===== config.mk =====
export PLATFORM = asap7
export DESIGN_NAME = ika87ad_opfetch
export DESIGN_NICKNAME = d
export VERILOG_FILES = /design/src/rtl/ika87ad_opfetch.sv
export SDC_FILE = /design/constraint.sdc
export NUM_CORES = 1
export LEC_CHECK = 0
export BUFFER_PORTS_ARGS = -buffer_cell BUFx2_ASAP7_75t_R
export CORE_MARGIN = 1.2
export CORE_UTILIZATION = 40
export CORNER = TC
export DETAILED_ROUTE_END_ITERATION = 8
export GPL_TIMING_DRIVEN = 1
export PLACE_DENSITY = 0.62
export SLEW_MARGIN = 10
export SYNTH_ARGS = -nofsm -noshare
export SYNTH_HDL_FRONTEND = slang
export SYNTH_SLANG_ARGS = --single-unit

===== constraint.sdc =====
# times in ps, capacitances in fF
create_clock -name i_EMUCLK -period 276 [get_ports i_EMUCLK]
set_input_delay 55.2 -clock i_EMUCLK [delete_from_list [all_inputs] [get_ports i_EMUCLK]]
set_output_delay 55.2 -clock i_EMUCLK [all_outputs]
set_load 1 [all_outputs]

===== src/rtl/ika87ad_opfetch.sv =====
// IKA87AD opcode fetch sequencer: byte-read handshake, prefix paging
// and hardware-interrupt pseudo-opcode injection toward the decoder.
module ika87ad_opfetch (
  input  logic       i_EMUCLK,
  input  logic       i_RST,
  input  logic       i_MCUCLK_PCEN,
  input  logic       i_FETCH_REQ,
  input  logic       i_INT_REQ,
  output logic       o_INT_ACK,
  output logic       o_OPRD_REQ,
  output logic       o_M1,
  input  logic       i_OPRD_ACK,
  input  logic [7:0] i_OPRD_DATA,
  output logic       o_PC_INC,
  output logic [7:0] o_OPCODE,
  output logic [2:0] o_OPCODE_PAGE,
  output logic       o_DISP_VALID,
  input  logic       i_DISP_ACK,
  output logic       o_BUSY
);

  typedef enum logic [2:0] {
    S_IDLE,
    S_RD1,
    S_GAP,
    S_RD2,
    S_DISP
  } state_t;

  state_t     r_state;
  state_t     w_nxt;
  logic [7:0] r_opcode;
  logic [7:0] w_opcode;
  logic [2:0] r_page;
  logic [2:0] w_page;
  logic       r_pc_inc;
  logic       w_pc_inc;
  logic       r_int_ack;
  logic       w_int_ack;
  logic [2:0] w_pfx_pg;
  logic       w_start;

  // Prefix byte to page map; zero means not a prefix
  always_comb begin
    w_pfx_pg = 3'd0;
    case (i_OPRD_DATA)
      8'h48:   w_pfx_pg = 3'd1;
      8'h60:   w_pfx_pg = 3'd2;
      8'h64:   w_pfx_pg = 3'd3;
      8'h70:   w_pfx_pg = 3'd4;
      8'h74:   w_pfx_pg = 3'd5;
      default: w_pfx_pg = 3'd0;
    endcase
  end

  always_comb begin
    w_nxt     = r_state;
    w_opcode  = r_opcode;
    w_page    = r_page;
    w_pc_inc  = 1'b0;
    w_int_ack = 1'b0;
    w_start   = 1'b0;
    unique case (r_state)
      S_IDLE: w_start = 1'b1;
      S_DISP: begin
        if (i_DISP_ACK) begin
          w_nxt   = S_IDLE;
          w_start = 1'b1;
        end
      end
      S_RD1: begin
        if (i_OPRD_ACK) begin
          w_pc_inc = 1'b1;
          if (w_pfx_pg != 3'd0) begin
            w_page = w_pfx_pg;
            w_nxt  = S_GAP;
          end else begin
            w_opcode = i_OPRD_DATA;
            w_page   = 3'd0;
            w_nxt    = S_DISP;
          end
        end
      end
      S_GAP: w_nxt = S_RD2;
      S_RD2: begin
        if (i_OPRD_ACK) begin
          w_pc_inc = 1'b1;
          w_opcode = i_OPRD_DATA;
          w_nxt    = S_DISP;
        end
      end
      default: w_nxt = S_IDLE;
    endcase
    // Decision point shared by IDLE and a dispatch taken back-to-back
    if (w_start && i_FETCH_REQ) begin
      if (i_INT_REQ) begin
        w_opcode  = 8'h73;
        w_page    = 3'd0;
        w_int_ack = 1'b1;
        w_nxt     = S_DISP;
      end else begin
        w_nxt = S_RD1;
      end
    end
  end

  always_ff @(posedge i_EMUCLK or posedge i_RST) begin
    if (i_RST) begin
      r_state   <= S_IDLE;
      r_opcode  <= 8'h00;
      r_page    <= 3'd0;
      r_pc_inc  <= 1'b0;
      r_int_ack <= 1'b0;
    end else if (i_MCUCLK_PCEN) begin
      r_state   <= w_nxt;
      r_opcode  <= w_opcode;
      r_page    <= w_page;
      r_pc_inc  <= w_pc_inc;
      r_int_ack <= w_int_ack;
    end
  end

  assign o_OPRD_REQ    = (r_state == S_RD1) || (r_state == S_RD2);
  assign o_M1          = (r_state == S_RD1);
  assign o_DISP_VALID  = (r_state == S_DISP);
  assign o_BUSY        = (r_state != S_IDLE);
  assign o_OPCODE      = r_opcode;
  assign o_OPCODE_PAGE = r_page;
  assign o_PC_INC      = r_pc_inc;
  assign o_INT_ACK     = r_int_ack;

endmodule


Word level (Yosys, flattened, before mapping)
Cells that the tools add are included.
{ "totals": {"mem_count": 0, "mem_bits_rw": 0, "mem_bits_ro": 0, "in_bits": 15, "output_inout_bits": 17, "wordCells": 50, "latch_bits": 0, "register_bits": 16} }
{ "classes": {"shift": 0, "order_cmp": 0, "addsub": 0, "mul": 0, "reduce_logical": 7, "n_bitwise": 0, "n_mux": 25, "n_eq_ne": 13, "div": 0} }
{ "op_table": {"columns": ["op", "count"], "rows": [
  ["8-bit by 7-bit == test with 1-bit output, second input constant", 5],
  ["8-bit two-way mux", 5],
  ["3-bit two-way mux", 11],
  ["3-bit one-hot mux with 5 select lines", 2],
  ["8-bit one-hot mux with 2 select lines", 1],
  ["3-bit by 2-bit == test with 1-bit output, second input constant", 2],
  ["3-bit by 1-bit != test with 1-bit output, second input constant", 2],
  ["3-bit nonzero test", 2],
  ["1-bit two-way mux", 5],
  ["5-bit AND reduction", 1],
  ["3-bit by 1-bit == test with 1-bit output, second input constant", 1],
  ["3-bit == test, second input constant", 1],
  ["3-bit logical NOT", 1],
  ["3-bit != test, second input constant", 1],
  ["2-bit != test, second input constant", 1],
  ["1-bit one-hot mux with 2 select lines", 1],
  ["2-bit OR reduction", 1],
  ["1-bit logical AND", 1],
  ["1-bit logical OR", 1]
]} }

Logic depth before layout (Yosys ltp)
Gate-level depths: netlist (run 1).
{ "logic_depth": {"depth_word": 8, "mapped_depth": 7} }

Worst setup path before layout (run 1)
Ideal clock, no wire load.
{ "synth_timing": {"path_kind": "flip-flop to flip-flop", "from": "register r_state[0]", "to": "register r_opcode[6] (netlist: o_OPCODE[6])", "period_less_slack_ps": 257.7, "path_buffers": 1, "setup_time_ps": 18.8, "path_stages_with_launch": 8, "path_slack_ps": 18.3, "arrival_ps": 239.0, "required_time_ps": 257.2, "cell_sequence": "DFFASRHQNx1 BUFx3 INVx2 AND2x4 AND3x1 AO221x2 OA21x2 OA22x2"} }
{ "synth_between": {"elab_chain_cells": 4, "elab_cells_between_ends": 9} }
{ "synth_lines": {"columns": ["item", "line", "text"], "rows": [
  ["from (decl)", "30", "state_t r_state;"],
  ["from (signal assigned)", "115", "r_state <= w_nxt;"],
  ["3-bit by 2-bit == test with 1-bit output, or another cell as far along", "63", "unique case (r_state)"],
  ["8-bit one-hot mux with 2 select lines / 1-bit one-hot mux with 2 select lines (equally long branches)", "63", null],
  ["8-bit two-way mux / 1-bit logical AND (equally long branches)", "96, 95", null],
  ["8-bit two-way mux (*)", "95", "if (w_start && i_FETCH_REQ) begin"],
  ["to (signal assigned)", "116", "r_opcode <= w_opcode;"],
  ["to (decl)", "32", "logic [7:0] r_opcode;"]
]} }
Every way passes the cells marked *; elsewhere a longest branch is shown, timed or not.
A chain may end at the register's enable or synchronous reset.

Worst setup path in the final report (run 1)
{ "layout_timing": {"from": "register r_state[1]", "to": "output port o_DISP_VALID"} }
{ "layout_between": {"elab_chain_cells": 1} }
{ "layout_lines": {"columns": ["item", "line", "text"], "rows": [
  ["3-bit == test", "125", "assign o_DISP_VALID = (r_state == S_DISP);"],
  ["to (decl)", "17", "output logic o_DISP_VALID,"]
]} }
No other way between the ends.

==> results of run 1 <==
==> layer usage <==
metal	vias up	GRT usage [%]	part of all wire, %
M4	19	1.93	9.0
M6	0	0	0
M5	0	2.28	4.0
M1	579	-	-
M2	762	12.9	38
M3	67	12.2	48
M7	-	0	0
==> worst paths after layout <==
path,startpoint,to,depth (start not counted)
worst max-delay path,r_state[1],o_DISP_VALID,4
worst min-delay path,i_RST,o_OPCODE_PAGE[2],2
worst max register to register,r_state[0],o_OPCODE[1],6
worst min register to register,o_INT_ACK,o_INT_ACK,1
max in group asynchronous,i_RST,o_OPCODE[1],2
min in group i_EMUCLK,i_MCUCLK_PCEN,o_INT_ACK,3
==> cells by family (layout without fill, tap and decap cells) <==
kind of cell	Yosys count	after routing
AO/OA/AOI/OAI	56	56
buffers and inverters	35	73
other	1	16
AND/OR/NAND/NOR	32	32
flip-flops	16	16
==> synthesized netlist by cell type (2+ instances only) <==
cell         count
BUFx2            5
AO21x1          17
AND4x1           4
INVx1           27
AND2x2           7
OA21x2          15
OAI21x1          4
DFFASRHQNx1     16
NOR2x1           3
OA22x2           4
NAND2x1          5
AND3x1           8
AOI21x1          2
AO221x1          5
==> area by class of cell <==
| type | count | area [um2] | share of cell area, % |
|---|---|---|---|
| Multi-Input combinational cell | 88 | 9.33 | 42.2 |
| Inverter | 28 | 1.24 | 5.60 |
| Sequential cell | 16 | 6.07 | 27.4 |
| Timing Repair Buffer | 42 | 3.22 | 14.6 |
| Tap cell | 46 | 1.34 | 6.06 |
| Clock buffer | 3 | 0.219 | 0.989 |
| Tie cell | 16 | 0.700 | 3.16 |
==> sequential cells by signal, indices dropped and copies added (netlist names) <==
register,flops
o_OPCODE_PAGE,3
r_state,3
o_INT_ACK,1
o_PC_INC,1
o_OPCODE,8
==> what timing repair did <==
| item | in CTS | in global routing |
|---|---|---|
| setup buffers | 0 | 0 |
| setup endpoints to repair | 0 | 5 |
| resized for setup | 0 | 2 |
==> stage by stage <==
step / total power, uW / hold WS, ps
floorplan: 205 / 55.5
global placement: 247 / 57.6
detailed placement: 249 / 57.6
CTS: 280 / 40.2
global route: 293 / 41.9
finish: 279 / 38.4
==> worst reg2reg max path, stage delays in order, from the launching register on <==
cell and delay [ps]:
DFFASRHQNx1 75, INVx2 22, AND2x4 26, AND3x2 43, AO221x1 37, OA21x2 24
OA22x2 22
==> power by group through the flow <==
stage,clock (uW),combinational [uW],sequential (uW)
floorplan,0,113,91.9
detailed placement,0,152,96.2
CTS,32.7,153,94.1
global route,35.3,162,95.2
finish,32.0,153,94.1
global placement,0,152,95.7
==> flow_summary.json, run 1 <==
{
  "status": "complete, no violations",
  "synth_top_area_share_pct": 35.3,
  "cts_htree_levels": 1,
  "rsz0062_at_grt": "no",
  "final_common_cell": "BUFx2",
  "gr-usage-all-layers_pct": 6.02,
  "route.m3.wl_um": 182,
  "drtIter0Drc": 30,
  "drive_above_1_share_pct": 42.0,
  "num_vias": 1427,
  "dieArea_um2": 80.2,
  "yosys.area.top_type": "DFFASRHQNx1",
  "routed-wl-m4_um": 34,
  "firstDrtPassIters": 4,
  "ir_drop_uv": 2960,
  "grt_overflow": 0,
  "grt_pass1_vias": 1383,
  "syn_avg_cell_area_um2": 0.123,
  "combPwrFrac_pct": 54.8,
  "swShare_pct": 36.8,
  "synthCells": 140,
  "cp_cell_sequence": "BUFx3 -> NAND2x1 -> NOR2x1 -> BUFx2",
  "synth_comb_area_leader": "compound AO/OA/AOI/OAI gates",
  "async_reset_ff_share_pct": 100,
  "worstPathMaxFanout": 5,
  "reg2reg_slack_ps": 12,
  "final_core_util_pct": 55.0,
  "cts_max_path_buffers": 2,
  "portBuffers": 31,
  "drv_cap": 0,
  "synth_compound_area_share_pct": 36.4,
  "die_w_um": 8.96,
  "stdcell_count": 239,
  "finalHoldViolCount": 0,
  "grt_max_degree": 17,
  "yosys-top-cells-area": "DFFASRHQNx1 (35%), OA21x2 (8.9%), AO21x1 (8.6%), INVx1 (6.9%), AO221x1 (4.2%)",
  "slew_violations": 0,
  "power-per-cell-area_mw_per_mm2": 12600,
  "startpoint_type": "flip-flop",
  "n_antenna_cell": 0,
  "cts_tree": "built",
  "setup_ws_ps": 11.0,
  "yosysWarnings": 1,
  "worstPathRequired_ps": 221,
  "gp_congestion": 0.487,
  "cts_buffers": 3,
  "postRouteAntennaNets": 0,
  "clkSlewWorstSetupHoldPaths_ps": 28,
  "arrival_ps": 210,
  "path_class": "reg -> out",
  "post_synth_fa_ha_maj_area_fraction_pct": 0,
  "cpMaxStageDelayCell": "DFFASRHQNx1",
  "max_freq_mhz": 3770,
  "vias_per_cell": 5.97,
  "p_clk_share_pct": 11.5,
  "pin_count": 32,
  "root_buffer": "BUFx2",
  "core_region_area_um2": 40.2,
  "p_leak_uw": 0.0174,
  "rows": 23,
  "cts_sinks": 16,
  "ys_ff_latch": 16,
  "min_period_over_period_pct": 96.0,
  "dpl.hpwl_um": 305,
  "holdCritPathClass": "in -> async",
  "crit_family": "flip-flops",
  "slowest_delay_ps": 79,
  "skew_ps": 3.25,
  "place_inst": 236,
  "pwr-share-seq_pct": 33.7,
  "slew_headroom_pct": 58.3,
  "area_delta_synth_final_pct": 28.6,
  "power_switching_uw": 103,
  "fp.dieH_um": 8.96,
  "synth_ff_type": "DFFASRHQNx1",
  "worst_pin_slew_ps": 133,
  "syn_area_um2": 17.2,
  "final_nets": 210,
  "synth.distinct_cells": 32,
  "period_minus_slack_ps": 265,
  "m2Wirelength_um": 143,
  "placed_area_um2": 21.8,
  "setup_viol": 0,
  "place_ws_ps": 5.48,
  "initial_core_util_pct": 42.8,
  "drc": 0,
  "postLayoutCellArea_um2": 22.1,
  "final.setup.tns_ps": 0,
  "end_kind": "primary output",
  "avgRoutedWirePerCell_um": 1.57,
  "seq_area_frac_synth_pct": 35.3,
  "intPower_uw": 176,
  "clk_latency_ps": 43,
  "final_cell_mix": "BUFx2 (34), INVx1 (27), AO21x1 (17)",
  "worstPathBufferInverterCount": 2,
  "grt_pass1_wl_um": 614,
  "fillCellCount": 239,
  "drt_wl_total_um": 376,
  "synth_xor_area_share_pct": 0,
  "ctsHoldBuffers": 0,
  "yosys.area_share.simple_pct": 17.4
}
(Power assumes the default switching activity.)
==> run 2: changes to the inputs <==
==> constraint.sdc (replaced) <==
# times in ps, capacitances in fF
create_clock -name i_EMUCLK -period 293 [get_ports i_EMUCLK]
set_input_delay 58.6 -clock i_EMUCLK [delete_from_list [all_inputs] [get_ports i_EMUCLK]]
set_output_delay 58.6 -clock i_EMUCLK [all_outputs]
set_load 1 [all_outputs]
==> flow_summary.json, run 2 (same netlist as run 1, synthesis figures left out) <==
{
  "setup_viol": 0,
  "grt_max_degree": 17,
  "pin_count": 32,
  "finalHoldViolCount": 0,
  "worstPathMaxFanout": 12,
  "end_kind": "primary output",
  "cp_cell_sequence": "AND2x2 -> AND2x2 -> BUFx2",
  "route.m3.wl_um": 179,
  "drv_cap": 0,
  "clkSlewWorstSetupHoldPaths_ps": 27,
  "holdWs_ps": 43.1,
  "firstDrtPassIters": 2,
  "final.setup.tns_ps": 0,
  "grt_overflow": 0,
  "cpMaxStageDelayCell": "DFFASRHQNx1",
  "timing.critical_path.mode_cell": "AND2x2",
  "drtIter0Drc": 36,
  "final_nets": 207,
  "setup_ws_ps": 19.9,
  "n_antenna_cell": 0,
  "final_cell_mix": "BUFx2 (34), INVx1 (27), AO21x1 (17)",
  "placed_area_um2": 21.5,
  "dieArea_um2": 80.2,
  "avgRoutedWirePerCell_um": 1.61,
  "num_vias": 1494,
  "power-per-cell-area_mw_per_mm2": 12000,
  "slew_violations": 0,
  "routed-wl-m4_um": 35,
  "cts_max_path_buffers": 2,
  "cts_tree": "built",
  "area_delta_synth_final_pct": 27.0,
  "drc": 0,
  "drive_above_1_share_pct": 40.5,
  "clk_latency_ps": 43,
  "grt_pass1_vias": 1386,
  "skew_ps": 2.70,
  "path_class": "reg -> out",
  "vias_per_cell": 6.33,
  "initial_core_util_pct": 42.8,
  "status": "complete, no violations",
  "cts_sinks": 16,
  "gp_congestion": 0.488,
  "rows": 23,
  "min_period_over_period_pct": 93.2,
  "grt_pass1_wl_um": 628,
  "crit_family": "flip-flops",
  "max_freq_mhz": 3660,
  "path_depth": 3,
  "final_common_cell": "BUFx2",
  "cts-resized-gates": 0,
  "core_region_area_um2": 40.2,
  "postRouteAntennaNets": 0,
  "slew_headroom_pct": 57.3,
  "period_minus_slack_ps": 273,
  "worst_pin_slew_ps": 137,
  "place_ws_ps": 16.5,
  "startpoint_type": "flip-flop",
  "holdCritPathClass": "in -> async",
  "reg2reg_depth": 6,
  "dpl.hpwl_um": 301,
  "worstPathBufferInverterCount": 1,
  "arrival_ps": 214,
  "cts_htree_levels": 1,
  "p_leak_uw": 0.0171,
  "reg2reg_slack_ps": 22,
  "portBuffers": 31,
  "die_w_um": 8.96,
  "fp.dieH_um": 8.96,
  "cts_buffers": 3,
  "slowest_delay_ps": 76,
  "rsz0062_at_grt": "no",
  "drt_wl_total_um": 381,
  "gr-usage-all-layers_pct": 6.12,
  "r2r-end": "o_OPCODE[1]",
  "root_buffer": "BUFx2",
  "worstPathRequired_ps": 234,
  "postLayoutCellArea_um2": 21.8,
  "r2r_start": "r_state[0]",
  "largest_reg_flops": 8,
  "ir_drop_uv": 3390,
  "m2Wirelength_um": 145
}
run 2: cell types whose count changed in the layout (fill, tap and decap cells not counted):
cell and change:
AND2x2 +1, AND2x4 -1, AND3x1 +1, AND3x2 -1, BUFx3 -4, BUFx6f +1
run 2: what timing repair did:
| item | 4_1_cts | 5_1_grt |
|---|---|---|
| setup buffers | 0 | 1 |
| endpoints found under the setup margin | 0 | 1 |
| hold buffers | 0 | 0 |
run 2: final cells by class:
class,instances,area [um2]
inverters,28,1.24
flip-flops and latches,16,6.07
multi-input cells,88,9.26
fillers,220,18.4
repair buffers,39,3.02
clock buffers,3,0.219
well taps,46,1.34
tie cells,16,0.700
run 2: worst max-delay path by stage:
stage / from / endpoint / slack (ps)
2_1_floorplan: r_state[0] / o_OPCODE[6] / 35
3_5_place_dp: i_OPRD_DATA[3] / o_OPCODE[4] / 17
4_1_cts: r_state[1] / o_M1 / 5
5_1_grt: r_state[2] / o_M1 / 10
3_3_place_gp: i_OPRD_DATA[3] / o_OPCODE[4] / 21
6_report: r_state[2] / o_M1 / 20
run 2: layer usage:
metal | GRT usage, % | up-vias | share of wire [%]
M5 | 2.99 | 0 | 5.5
M1 | - | 573 | -
M7 | 0 | - | 0
M3 | 11.7 | 95 | 47
M4 | 1.77 | 20 | 9.2
M6 | 0 | 0 | 0
M2 | 13.6 | 806 | 38
run 2: power breakdown:
part | total [uW] | switching (uW) | internal (uW)
clock | 30.2 | 19.5 | 10.7
combinational | 143 | 69.2 | 74.3
sequential | 87.9 | 7.90 | 80.0
total | 261 | 96.6 | 165
run 2: stage by stage:
| stage | cells | util [%] | power (uW) |
|---|---|---|---|
| CTS | 235 | 53.9 | 263 |
| finish | 236 | 54.3 | 261 |
| global route | 236 | 54.3 | 275 |
| floorplan | 155 | - | 193 |
| global placement | 232 | 53.4 | 232 |
| detailed placement | 232 | 53.4 | 233 |
==> run 3: changes to the inputs <==
--- a/config.mk
+++ b/config.mk
@@ -5,13 +5,14 @@
 export SDC_FILE = /design/constraint.sdc
 export NUM_CORES = 1
 export LEC_CHECK = 0
+export ABC_AREA = 1
 export BUFFER_PORTS_ARGS = -buffer_cell BUFx2_ASAP7_75t_R
 export CORE_MARGIN = 1.2
 export CORE_UTILIZATION = 40
 export CORNER = TC
 export DETAILED_ROUTE_END_ITERATION = 8
 export GPL_TIMING_DRIVEN = 1
-export PLACE_DENSITY = 0.62
+export PLACE_DENSITY = 0.61
 export SLEW_MARGIN = 10
 export SYNTH_ARGS = -nofsm -noshare
 export SYNTH_HDL_FRONTEND = slang
==> flow_summary.json, run 3 <==
{
  "ir_drop_uv": 2290,
  "grt_pass1_vias": 1503,
  "power-per-cell-area_mw_per_mm2": 14400,
  "seq_area_frac_synth_pct": 31.3,
  "num_vias": 1495,
  "synth_ff_type": "DFFASRHQNx1",
  "holdCritPathClass": "in -> async",
  "drive_above_1_share_pct": 30.6,
  "cts-resized-gates": 0,
  "arrival_ps": 222,
  "drc": 0,
  "pin_count": 32,
  "drv_cap": 0,
  "final.setup.tns_ps": 0,
  "dpl.hpwl_um": 324,
  "gp_congestion": 0.494,
  "rows": 25,
  "initial_core_util_pct": 41.5,
  "period_minus_slack_ps": 281,
  "final_core_util_pct": 51.3,
  "core_region_area_um2": 46.7,
  "worstPathRequired_ps": 234,
  "finalHoldViolCount": 0,
  "place_inst": 252,
  "dieArea_um2": 87.6,
  "ys_ff_latch": 16,
  "grt_max_degree": 17,
  "worstPathMaxFanout": 7,
  "drt_wl_total_um": 409,
  "grtUsagem3_pct": 11.5,
  "cts_max_path_buffers": 2,
  "grtUsagem2_pct": 13.5,
  "max_freq_mhz": 3560,
  "min_period_over_period_pct": 95.9,
  "portBuffers": 31,
  "status": "complete, no violations",
  "stdcell_count": 256,
  "die_w_um": 9.36,
  "yosysWarnings": 1,
  "synth_top_area_share_pct": 31.3,
  "synth.distinct_cells": 24,
  "setup_viol": 0,
  "startpoint_type": "flip-flop",
  "end_kind": "primary output",
  "grt_pass1_wl_um": 684,
  "final_cell_mix": "BUFx2 (34), INVx1 (25), AOI21x1 (19)",
  "yosys.area.top_type": "DFFASRHQNx1",
  "postRouteAntennaNets": 0,
  "fp.dieH_um": 9.36,
  "largest_reg_flops": 8,
  "synthCells": 156,
  "skew_ps": 3.80,
  "cts_tree": "built",
  "p_leak_uw": 0.0170,
  "avgRoutedWirePerCell_um": 1.60,
  "slew_headroom_pct": 57.0,
  "grt_overflow": 0,
  "root_buffer": "BUFx2",
  "cts_htree_levels": 1,
  "synth_common_cells": "INVx1 (25), AOI21x1 (19), DFFASRHQNx1 (16), NOR2x1 (16), OAI21x1 (14)",
  "syn_area_um2": 19.4,
  "gr-usage-all-layers_pct": 6.13,
  "clk_latency_ps": 45,
  "clkSlewWorstSetupHoldPaths_ps": 29,
  "firstDrtPassIters": 2,
  "path_class": "reg -> out",
  "grt.m4_usage_pct": 2.00,
  "syn_avg_cell_area_um2": 0.124,
  "n_antenna_cell": 0,
  "slew_violations": 0,
  "vias_per_cell": 5.84,
  "rsz0062_at_grt": "no",
  "async_reset_ff_share_pct": 100,
  "cts_sinks": 16,
  "final_common_cell": "BUFx2",
  "area_delta_synth_final_pct": 23.6,
  "final_nets": 223,
  "yosys-top-cells-area": "DFFASRHQNx1 (31%), AOI21x1 (11%), OAI21x1 (8.4%), NOR2x1 (7.2%), NAND2x1 (5.9%)",
  "worst_pin_slew_ps": 138,
  "busiest_layer": "M2",
  "drtIter0Drc": 37,
  "synth.most_common_cell": "INVx1",
  "cts_buffers": 3
}
run 3: cells by family after synthesis:
kind of cell,Yosys count,synth area share (%)
compound gates,53,31.6
buf+inv,35,10.6
flops,16,31.3
other cells,1,0.226
simple gates,51,26.2
run 3: metrics by stage:
stage,hold slack (ps),instance area [um2],setup slack [ps],total power (uW)
after floorplan,67.4,20.0,36.2,263
after global placement,69.5,23.6,24.3,312
after detailed placement,70.0,23.6,18.3,316
after CTS,42.6,23.9,13.3,348
after global routing,41.2,23.9,0.187,363
final,41.0,23.9,12.0,345
run 3: metal layers:
layer / wire [um] / vias to the layer above
M2: 160 / 802
M6: 0 / 0
M7: 0 / -
M5: 26 / 0
M4: 30 / 29
M1: - / 588
M3: 192 / 76
run 3: worst paths after layout:
kind / start / end / slack (ps) / depth (start not counted)
max: r_state[2] / o_M1 / 12 / 3
min: i_RST / o_OPCODE_PAGE[1] / 41 / 2
max reg2reg: r_state[2] / o_OPCODE[1] / 16 / 7
min reg2reg: o_PC_INC / o_PC_INC / 69 / 2
max in group asynchronous: i_RST / o_OPCODE[3] / 223 / 2
min in group i_EMUCLK: i_OPRD_DATA[4] / o_OPCODE_PAGE[2] / 42 / 3
run 3: critical path, cell delays in order, from the launching register on:
cell,delay (ps)
DFFASRHQNx1,86
NAND2x1,46
NOR2x2,21
BUFx2,24
run 3: timing repair:
| item | CTS | global route |
|---|---|---|
| hold endpoints to repair | 0 | 0 |
| setup buffers | 1 | 0 |
| hold buffers | 0 | 0 |
| setup endpoints to repair | 1 | 0 |
run 3: power by group:
group	leakage (uW)	switching (uW)	internal, uW
combinational	0.0141	114	87.1
sequential	0.00267	21.9	91.1
clock	0.000205	20.3	10.7
total	0.0170	156	189
run 3: layout make-up:
cell class	instances	area, um2
Timing Repair Buffer	34	2.52
Tie cell	16	0.700
Multi-Input combinational cell	104	11.2
Tap cell	50	1.46
Inverter	33	1.76
Sequential cell	16	6.07
Clock buffer	3	0.219
Fill cell	272	22.7
